===== src/rtl/transmitting.sv =====
// transmitting: serial character transmitter.
// Sends each accepted byte as a 10-bit frame: start bit 0, 8 data bits LSB
// first, stop bit 1. Each bit is held for BIT_TICKS clocks.
// Optional macro TX_BUFFER_EN adds a one-entry holding register so that
// frames can be sent back to back with no idle clock between them.
module transmitting #(
  parameter int BIT_TICKS = 16
) (
  input  logic       clk,
  input  logic       reset,
  input  logic [7:0] data_in,
  input  logic       load,
  output logic       ready,
  output logic       busy,
  output logic       data_out,
  output logic       charSent
);

  localparam int CW = (BIT_TICKS > 1) ? $clog2(BIT_TICKS) : 1;
  localparam logic [CW-1:0] LAST = CW'(BIT_TICKS - 1);
  localparam logic [CW-1:0] PRE  = CW'(BIT_TICKS - 2);

  typedef enum logic [1:0] {IDLE, START, DATA, STOP} state_t;

  state_t          state, state_nxt;
  logic [9:0]      shreg;      // shreg[0] is the line; idles all ones
  logic [CW-1:0]   tick;
  logic [3:0]      bit_idx;    // 0 start, 1..8 data, 9 stop
  logic            busy_q;
  logic            sent_q;
  logic            accept;
  logic            bit_end;
  logic            start_frame;
  logic [7:0]      start_char;

`ifdef TX_BUFFER_EN
  logic [7:0] hold;
  logic       pending;
  assign ready = !pending;
`else
  assign ready = (state == IDLE);
`endif

  assign accept   = load && ready;
  assign bit_end  = (tick == LAST);
  assign data_out = shreg[0];
  assign busy     = busy_q;
  assign charSent = sent_q;

  // Next-state decode; start_frame marks the edge a new frame is latched.
  always_comb begin
    state_nxt   = state;
    start_frame = 1'b0;
    start_char  = data_in;
    case (state)
      IDLE: begin
`ifdef TX_BUFFER_EN
        if (pending) begin
          start_frame = 1'b1;
          start_char  = hold;
          state_nxt   = START;
        end else
`endif
        if (accept) begin
          start_frame = 1'b1;
          state_nxt   = START;
        end
      end
      START: if (bit_end) state_nxt = DATA;
      DATA:  if (bit_end && bit_idx == 4'd8) state_nxt = STOP;
      STOP: begin
        if (bit_end) begin
          state_nxt = IDLE;
`ifdef TX_BUFFER_EN
          // Chain straight into the next start bit when a byte is waiting.
          if (pending) begin
            start_frame = 1'b1;
            start_char  = hold;
            state_nxt   = START;
          end else if (accept) begin
            start_frame = 1'b1;
            state_nxt   = START;
          end
`endif
        end
      end
      default: state_nxt = IDLE;
    endcase
  end

  // State, shift register, counters and registered status outputs.
  always_ff @(posedge clk) begin
    if (reset) begin
      state   <= IDLE;
      shreg   <= '1;
      tick    <= '0;
      bit_idx <= '0;
      busy_q  <= 1'b0;
      sent_q  <= 1'b0;
    end else begin
      state  <= state_nxt;
      // Raised one clock early so the pulse lands on the last stop clock.
      sent_q <= (state == STOP) && (tick == PRE);
      if (start_frame) begin
        shreg   <= {1'b1, start_char, 1'b0};
        tick    <= '0;
        bit_idx <= '0;
        busy_q  <= 1'b1;
      end else if (state != IDLE) begin
        if (bit_end) begin
          tick    <= '0;
          shreg   <= {1'b1, shreg[9:1]};
          bit_idx <= (bit_idx == 4'd9) ? 4'd0 : bit_idx + 4'd1;
          if (state == STOP) busy_q <= 1'b0;
        end else begin
          tick <= tick + 1'b1;
        end
      end
    end
  end

`ifdef TX_BUFFER_EN
  // Holding register: filled by loads that cannot start a frame right away.
  always_ff @(posedge clk) begin
    if (reset) begin
      hold    <= '0;
      pending <= 1'b0;
    end else if (start_frame && pending) begin
      pending <= 1'b0;
    end else if (accept && !start_frame) begin
      hold    <= data_in;
      pending <= 1'b1;
    end
  end
`endif

endmodule


===== config.mk =====
export PLATFORM = asap7
export DESIGN_NAME = transmitting
export DESIGN_NICKNAME = d
export VERILOG_FILES = /design/src/rtl/transmitting.sv
export SDC_FILE = /design/constraint.sdc
export NUM_CORES = 1
export LEC_CHECK = 0
export ABC_AREA = 1
export ABC_CLOCK_PERIOD_IN_PS = 215
export BUFFER_PORTS_ARGS = -buffer_cell BUFx2_ASAP7_75t_R
export CAP_MARGIN = 10
export CORE_UTILIZATION = 40
export CORNER = BC
export DETAILED_ROUTE_END_ITERATION = 10
export PLACE_DENSITY = 0.62
export REMOVE_ABC_BUFFERS = 1
export SETUP_SLACK_MARGIN = 50.0
export SLEW_MARGIN = 10
export SYNTH_ARGS = -nofsm -noshare
export SYNTH_HDL_FRONTEND = slang
export SYNTH_SLANG_ARGS = --single-unit

===== constraint.sdc =====
# times in ps, capacitances in fF
create_clock -name clk -period 215 [get_ports clk]
set_input_delay 43 -clock clk [delete_from_list [all_inputs] [get_ports clk]]
set_output_delay 43 -clock clk [all_outputs]
set_load 1 [all_outputs]

==> results of run 1 <==
-- power breakdown --
group	switching (mW)	internal (mW)	leakage, nW	total [mW]
Combinational	0.0512	0.0425	7.82	0.0938
Sequential	0.00663	0.164	3.27	0.170
Clock	0.0478	0.0505	0.359	0.0984
-- timing repair --
action / in CTS / in global routing
setup buffers: 7 / 0
pin swaps: 1 / 1
endpoints found under the setup margin: 5 / 7
gates resized for setup: 4 / 4
-- worst max-delay path, stage by stage (launching register included) --
cell	delay [ps]
DFFHQNx2_ASAP7_75t_R	50
NAND2x2_ASAP7_75t_R	15
INVx3_ASAP7_75t_R	6
BUFx3_ASAP7_75t_R	12
-- layout make-up --
| cell class | instances | area share (%) |
|---|---|---|
| sequential | 21 | 31.12 |
| inverter | 22 | 5.162 |
| clock buffer | 4 | 2.286 |
| multi-input combinational | 85 | 44.25 |
| timing repair buffer | 23 | 10.40 |
| tap | 46 | 6.785 |
-- registers in the layout, indices dropped and copies added (netlist names) --
name,flops
bit_idx,4
busy,1
charSent,1
shreg,9
state,2
tick,4
-- per-stage QoR --
stage	setup WS (ps)	cell area, um^2	util [%]
final	52.70	19.77	50.39
after global routing	48.63	19.77	50.39
after CTS	49.10	19.67	50.13
after detailed placement	44.80	18.41	46.93
after global placement	48.52	18.41	46.93
after floorplan	29.94	15.88	-
-- layout by cell type, fill, tap and decap left out --
| cell type | instances |
|---|---|
| NAND2x2_ASAP7_75t_R | 3 |
| INVx3_ASAP7_75t_R | 2 |
| BUFx3_ASAP7_75t_R | 6 |
| XOR2x2_ASAP7_75t_R | 1 |
| OR4x1_ASAP7_75t_R | 1 |
| DFFHQNx2_ASAP7_75t_R | 2 |
| AND2x2_ASAP7_75t_R | 2 |
| OA21x2_ASAP7_75t_R | 1 |
| AO21x1_ASAP7_75t_R | 11 |
| AOI211x1_ASAP7_75t_R | 1 |
| NOR2x1_ASAP7_75t_R | 12 |
| BUFx2_ASAP7_75t_R | 16 |
| BUFx6f_ASAP7_75t_R | 4 |
| NAND3x1_ASAP7_75t_R | 2 |
| AND3x1_ASAP7_75t_R | 4 |
| NOR2x2_ASAP7_75t_R | 3 |
| OR2x2_ASAP7_75t_R | 1 |
| AOI21x1_ASAP7_75t_R | 11 |
| NOR3x1_ASAP7_75t_R | 1 |
| AND5x1_ASAP7_75t_R | 1 |
| NAND2x1_ASAP7_75t_R | 22 |
| DFFHQNx1_ASAP7_75t_R | 19 |
| INVx1_ASAP7_75t_R | 20 |
| OA211x2_ASAP7_75t_R | 2 |
| BUFx12_ASAP7_75t_R | 1 |
| OAI21x1_ASAP7_75t_R | 5 |
| OR3x1_ASAP7_75t_R | 1 |
-- cell usage after synthesis --
master,count,area share [%]
AND2x2_ASAP7_75t_R,2,1.1
AND3x1_ASAP7_75t_R,4,2.2
AND5x1_ASAP7_75t_R,1,0.72
AO21x1_ASAP7_75t_R,11,5.9
AOI211x1_ASAP7_75t_R,1,1.1
AOI21x1_ASAP7_75t_R,11,7.9
BUFx2_ASAP7_75t_R,1,0.45
BUFx4f_ASAP7_75t_R,1,0.72
BUFx6f_ASAP7_75t_R,1,0.90
DFFHQNx1_ASAP7_75t_R,21,38
INVx1_ASAP7_75t_R,20,5.4
INVx2_ASAP7_75t_R,1,0.36
INVx3_ASAP7_75t_R,1,0.45
NAND2x1_ASAP7_75t_R,22,12
NAND2x2_ASAP7_75t_R,3,2.7
NAND3x1_ASAP7_75t_R,2,2.0
NOR2x1_ASAP7_75t_R,12,6.5
NOR2x2_ASAP7_75t_R,3,2.7
NOR3x1_ASAP7_75t_R,1,0.99
OA211x2_ASAP7_75t_R,2,1.4
OA21x2_ASAP7_75t_R,1,0.63
OAI21x1_ASAP7_75t_R,5,3.6
OR2x2_ASAP7_75t_R,1,0.54
OR3x1_ASAP7_75t_R,1,0.54
OR4x1_ASAP7_75t_R,1,0.63
XOR2x2_ASAP7_75t_R,1,0.99
-- final timing paths --
kind,to,slack [ps],depth (start not counted)
setup reg to reg,bit_idx[0],55,7
hold reg to reg,shreg[0],47,2
setup / recovery,ready,53,3
hold / removal,busy,26,2
-- metal layers --
layer | GRT usage (%) | vias to the layer above | part of all wire (%)
M6 | 0 | 0 | 0
M1 | - | 462 | -
M7 | 0 | - | 0
M4 | 1.875 | 10 | 5.8
M2 | 11.88 | 590 | 44
M5 | 2.033 | 0 | 3.9
M3 | 9.423 | 39 | 46
-- cells by family after synthesis --
group	synth area share, %
buf+inv	8.273
simple gates	32.37
flops	37.77
xor+xnor	0.9892
compound gates	20.59
==> metrics, run 1 <==
total die area between 60 and 70 um^2; Hold Buf Count CTS 0; buffers from clock root to sink, at most 2; routed via count between 1000 and 1500; worst slew pin tran between 60 and 70 ps; count of TritonRoute iterations in the first routing pass 2; gr ovfl total 0; Final Hold Vio Count 0; vias in the first global route roughly 1100; Yosys warning total 1; type of the worst min-delay path in -> reg; number of synthesized register bits 21; synthesized area roughly 16 um^2; residual antenna-violating net count after detailed routing 0; TritonCTS clock tree done; Synth Instances approximately 130; endpoint arrival time on the critical path around 120 ps; M4 wire len roughly 15 um; routed length on M3 ~120 um; RSZ-0062 raised after global routing yes; root buffer cell BUFx2_ASAP7_75t_R; clock insertion delay at the later pin of the skew report around 35 ps; Yosys cell types 26; worst IR drop on VDD ~5.4 mV; antenna cell count 0; Seq/Total Area, Yosys a little under two fifths; min Tclk post-route 162.3 ps; crit start category flop; PortBufs 14; estimated wirelength of the detail-placed design around 200 um; area growth from synthesis to layout 21.94%; via/cell ratio 5.478; Maximum Capacitance Violations 0; synthesized area per cell about 0.12 um^2; Core Region around 39 um^2; Fmax achieved 6161 MHz; number of failing setup endpoints in the final timing report 0; H-tree depth 1; Die H roughly 8.4 um; fraction of layout instances using a drive strength above 1 28.39%; Worst R2R Start state[1]; non-filler instance count after layout about 200; 1st-iter DRT viols 6; initial core utilization 41.32%; FF/Latch Area between 6 and 7 um^2; I/O pin count 15; required time at the endpoint of the critical path about 170 ps; GP Congestion roughly 0.47; Critical Setup Path Class reg -> out; number of design rule violations left after detail routing 0; Clk pin slew, worst setup/hold paths approximately 29 ps; DP Cell Count 190; all-layer global routing usage 5.124%; Max FO, Critical Path 2; total power around 0.36 mW; global-route wire length before repair about 450 um; Routed Wire Length around 260 um; number of buffers added by the clock tree synthesis step 3; Static Leak ~11 nW; area of the multi-input gates a little under 9 um^2; Nets 167; headroom to the max-slew limit slightly above 80%; number of slew-limit violations in the final report 0; post-route setup TNS 0 ps; maximum clock skew at final layout between 2 and 3 ps; Min-Delay Startpoint reset; routed length per instance approximately 1.3 um; M2 routed wirelength after detailed routing about 120 um; width of the chip between 8 and 9 um; number of fill cells around 210; clock tree sinks 21; part of the cycle the worst path needs about three quarters; power per cell area between 15000 and 20000 nW/um^2; Post-Route Hold Slack about 26 ps; maximum number of pins on one net before global-route repair 13; number of cell rows 23; Worst setup EP type output port; start point of the critical path state[0]; outcome finished clean
No activity file was read; power rests on OpenSTA's default activity.
==> run 2: changes to the inputs <==
--- a/config.mk
+++ b/config.mk
@@ -5,14 +5,14 @@
 export SDC_FILE = /design/constraint.sdc
 export NUM_CORES = 1
 export LEC_CHECK = 0
-export ABC_AREA = 1
-export ABC_CLOCK_PERIOD_IN_PS = 215
+export ABC_AREA = 0
+export ABC_CLOCK_PERIOD_IN_PS = 140
 export BUFFER_PORTS_ARGS = -buffer_cell BUFx2_ASAP7_75t_R
 export CAP_MARGIN = 10
 export CORE_UTILIZATION = 40
 export CORNER = BC
 export DETAILED_ROUTE_END_ITERATION = 10
-export PLACE_DENSITY = 0.62
+export PLACE_DENSITY = 0.65
 export REMOVE_ABC_BUFFERS = 1
 export SETUP_SLACK_MARGIN = 50.0
 export SLEW_MARGIN = 10
==> constraint.sdc (replaced) <==
# times in ps, capacitances in fF
create_clock -name clk -period 140 [get_ports clk]
set_input_delay 28 -clock clk [delete_from_list [all_inputs] [get_ports clk]]
set_output_delay 28 -clock clk [all_outputs]
set_load 1 [all_outputs]
==> metrics, run 2 <==
Static Leak 12.59 nW (+10%); Die H 8.067 um (-3.6%); fraction of layout instances using a drive strength above 1 44.52% (+16 points); biggest regs shreg x9, bit_idx x4, tick x4; clock tree sinks 21 (unchanged); non-filler instance count after layout 190 (-5.5%); crit start category flop; initial core utilization 41.36% (about the same); Clk pin slew, worst setup/hold paths 26 ps (-3 ps); number of slew-limit violations in the final report 0 (unchanged); estimated wirelength of the detail-placed design 181.7 um (-7.6%); buffers from clock root to sink, at most 2 (unchanged); area fraction of the dominant cell type after synthesis 41.58% (+3.8 points); largest register by flop count shreg; GP Congestion 0.4768 (+1.7%); width of the chip 8.067 um (-3.6%); Core Region 35.60 um^2 (-9.3%); type of the worst min-delay path in -> reg; Yosys warning total 1 (unchanged); total die area 65.08 um^2 (-7.0%); number of design rule violations left after detail routing 0 (unchanged); Max FO, Critical Path 2 (unchanged); H-tree depth 1 (unchanged); Critical Setup Path Class reg -> out; Synth Instances 113 (-14%); I/O pin count 15 (unchanged); count of TritonRoute iterations in the first routing pass 3 (+1); DP Cell Count 173 (-8.9%); commonest cells after routing, fill and taps aside BUFx3_ASAP7_75t_R (22), DFFHQNx1_ASAP7_75t_R (20), INVx1_ASAP7_75t_R (18), BUFx2_ASAP7_75t_R (14), AO21x1_ASAP7_75t_R (10); routed via count 1066 (-3.2%); outcome complete, but fails checks; Routed Wire Length 263 um (+1.5%); routed length per instance 1.384 um (+7.4%); power per cell area 22160 nW/um^2 (+21%); via/cell ratio 5.611 (+2.4%); area growth from synthesis to layout 30.20%; share of flip-flops with an asynchronous set or reset after synthesis 0% (unchanged); commonest cells in the netlist DFFHQNx1_ASAP7_75t_R (21), INVx1_ASAP7_75t_R (18), AO21x1_ASAP7_75t_R (10); headroom to the max-slew limit 87.25% (+6.7 points); antenna cell count 0 (unchanged); vias in the first global route 1034 (-5.0%); crit path setup slack, layout -18.30 ps (-70.99 ps); Worst setup EP type output port; clock insertion delay at the later pin of the skew report 34 ps (about the same); part of the cycle the worst path needs 113.1%; total power 0.4248 mW (+17%); residual antenna-violating net count after detailed routing 0 (unchanged); largest area contributor in the netlist DFFHQNx1_ASAP7_75t_R; endpoint arrival time on the critical path 130 ps (+11 ps); worst IR drop on VDD 6.053 mV (+13%); root buffer cell BUFx2_ASAP7_75t_R; Yosys cell types 25 (-3.8%); PortBufs 14 (unchanged); required time at the endpoint of the critical path 112 ps (-60 ps); min Tclk post-route 158.3 ps; 1st-iter DRT viols 14 (+8); number of fill cells 181 (-14%); Maximum Capacitance Violations 0 (unchanged); number of cell rows 22 (-4.3%); maximum clock skew at final layout 2.102 ps (-0.7057 ps); synthesized area 14.73 um^2 (-9.2%); Fmax achieved 6317 MHz; most frequent standard cell in the layout excluding fill and tap cells BUFx3_ASAP7_75t_R; all-layer global routing usage 5.328% (+0.20 points); worst slew pin tran 40.79 ps (-21.36 ps); global-route wire length before repair 444 um (-1.3%); number of buffers added by the clock tree synthesis step 3 (unchanged); synthesized area per cell 0.1303 um^2 (+5.3%); cell with the most instances after synthesis DFFHQNx1_ASAP7_75t_R; number of flip-flops under the largest register name 9 (unchanged); number of synthesized register bits 21 (unchanged); Hold Buf Count CTS 0 (unchanged); RSZ-0062 raised after global routing yes; gr ovfl total 0 (unchanged); largest cells by area after synthesis DFFHQNx1_ASAP7_75t_R (42%), AO21x1_ASAP7_75t_R (5.9%), INVx1_ASAP7_75t_R (5.3%); maximum number of pins on one net before global-route repair 13 (unchanged); Final Hold Vio Count 0 (unchanged); Nets 158 (-5.4%); Seq/Total Area, Yosys 41.58% (+3.8 points); post-route setup TNS -225.7 ps (-225.7 ps); worst slack at placement -33.28 ps (-78.08 ps); violated checks setup timing; TritonCTS clock tree done; most used flip-flop cell after synthesis DFFHQNx1_ASAP7_75t_R; number of failing setup endpoints in the final timing report 19 (+19)
==> run 2: cell count changes in the layout (fill, tap and decap cells not counted), moves of 3 or more <==
cell                 delta
AO221x1_ASAP7_75t_R     +5
BUFx3_ASAP7_75t_R      +16
NAND2x1_ASAP7_75t_R    -17
NAND2x2_ASAP7_75t_R     -3
NOR2x1_ASAP7_75t_R     -11
OA21x2_ASAP7_75t_R      +3
OR3x1_ASAP7_75t_R       +5
AOI21x1_ASAP7_75t_R     -9
==> run 2: area by class of cell <==
class	instances	area, um^2	area share, %
inverter	18	0.7873	4.106
tap	44	1.283	6.692
sequential	21	6.138	32.02
timing repair buffer	35	3.091	16.12
multi-input combinational	68	7.582	39.54
clock buffer	4	0.2916	1.521
==> run 2: per-layer routing <==
layer	share of wire, %	up-vias	routed length, um	global-route usage [%]
M1	-	450	-	-
M2	42	559	110	12.34
M3	47	46	124	9.519
M4	7.2	11	19	2.329
M5	3.4	0	9	2.049
M6	0	0	0	0
M7	0	-	0	0
==> run 2: worst max-delay path, cell delays in order (launching register included) <==
cell,delay [ps]
DFFHQNx1_ASAP7_75t_R,43
BUFx3_ASAP7_75t_R,16
BUFx6f_ASAP7_75t_R,12
AND2x4_ASAP7_75t_R,14
BUFx6f_ASAP7_75t_R,11
==> run 2: path summary, 6_finish.rpt <==
path | startpoint | endpoint | slack (ps) | cells after the start
setup / recovery | state[1] | ready | -18 | 4
hold / removal | reset | shreg[0] | 17 | 2
setup reg to reg | state[0] | shreg[4] | -18 | 4
hold reg to reg | shreg[2] | shreg[2] | 46 | 2
==> run 2: through the flow <==
stage	utilization (%)	area [um^2]	hold WS (ps)
detailed placement	47.99	17.09	45.48
global placement	47.99	17.09	45.27
floorplan	-	14.00	29.98
finish	53.85	19.17	16.90
CTS	53.28	18.97	14.81
global route	53.85	19.17	15.89
==> run 2: timing repair <==
| action | in CTS | in global routing |
|---|---|---|
| resized for setup | 13 | 3 |
| pin swaps | 18 | 6 |
| endpoints found under the setup margin | 25 | 25 |
| gates cloned | 1 | 0 |
| setup buffers | 11 | 1 |
==> run 2: kinds of logic after synthesis <==
| family | share of synthesized area (%) |
|---|---|
| flip-flops | 41.58 |
| AO/OA/AOI/OAI | 23.17 |
| AND/OR/NAND/NOR | 22.77 |
| buffers and inverters | 10.30 |
| XOR/XNOR | 2.178 |
==> run 2: power breakdown <==
part	switching [mW]	internal (mW)	total [mW]
Clock	0.0690	0.0383	0.107
Combinational	0.0298	0.0432	0.0731
Sequential	0.00622	0.238	0.244
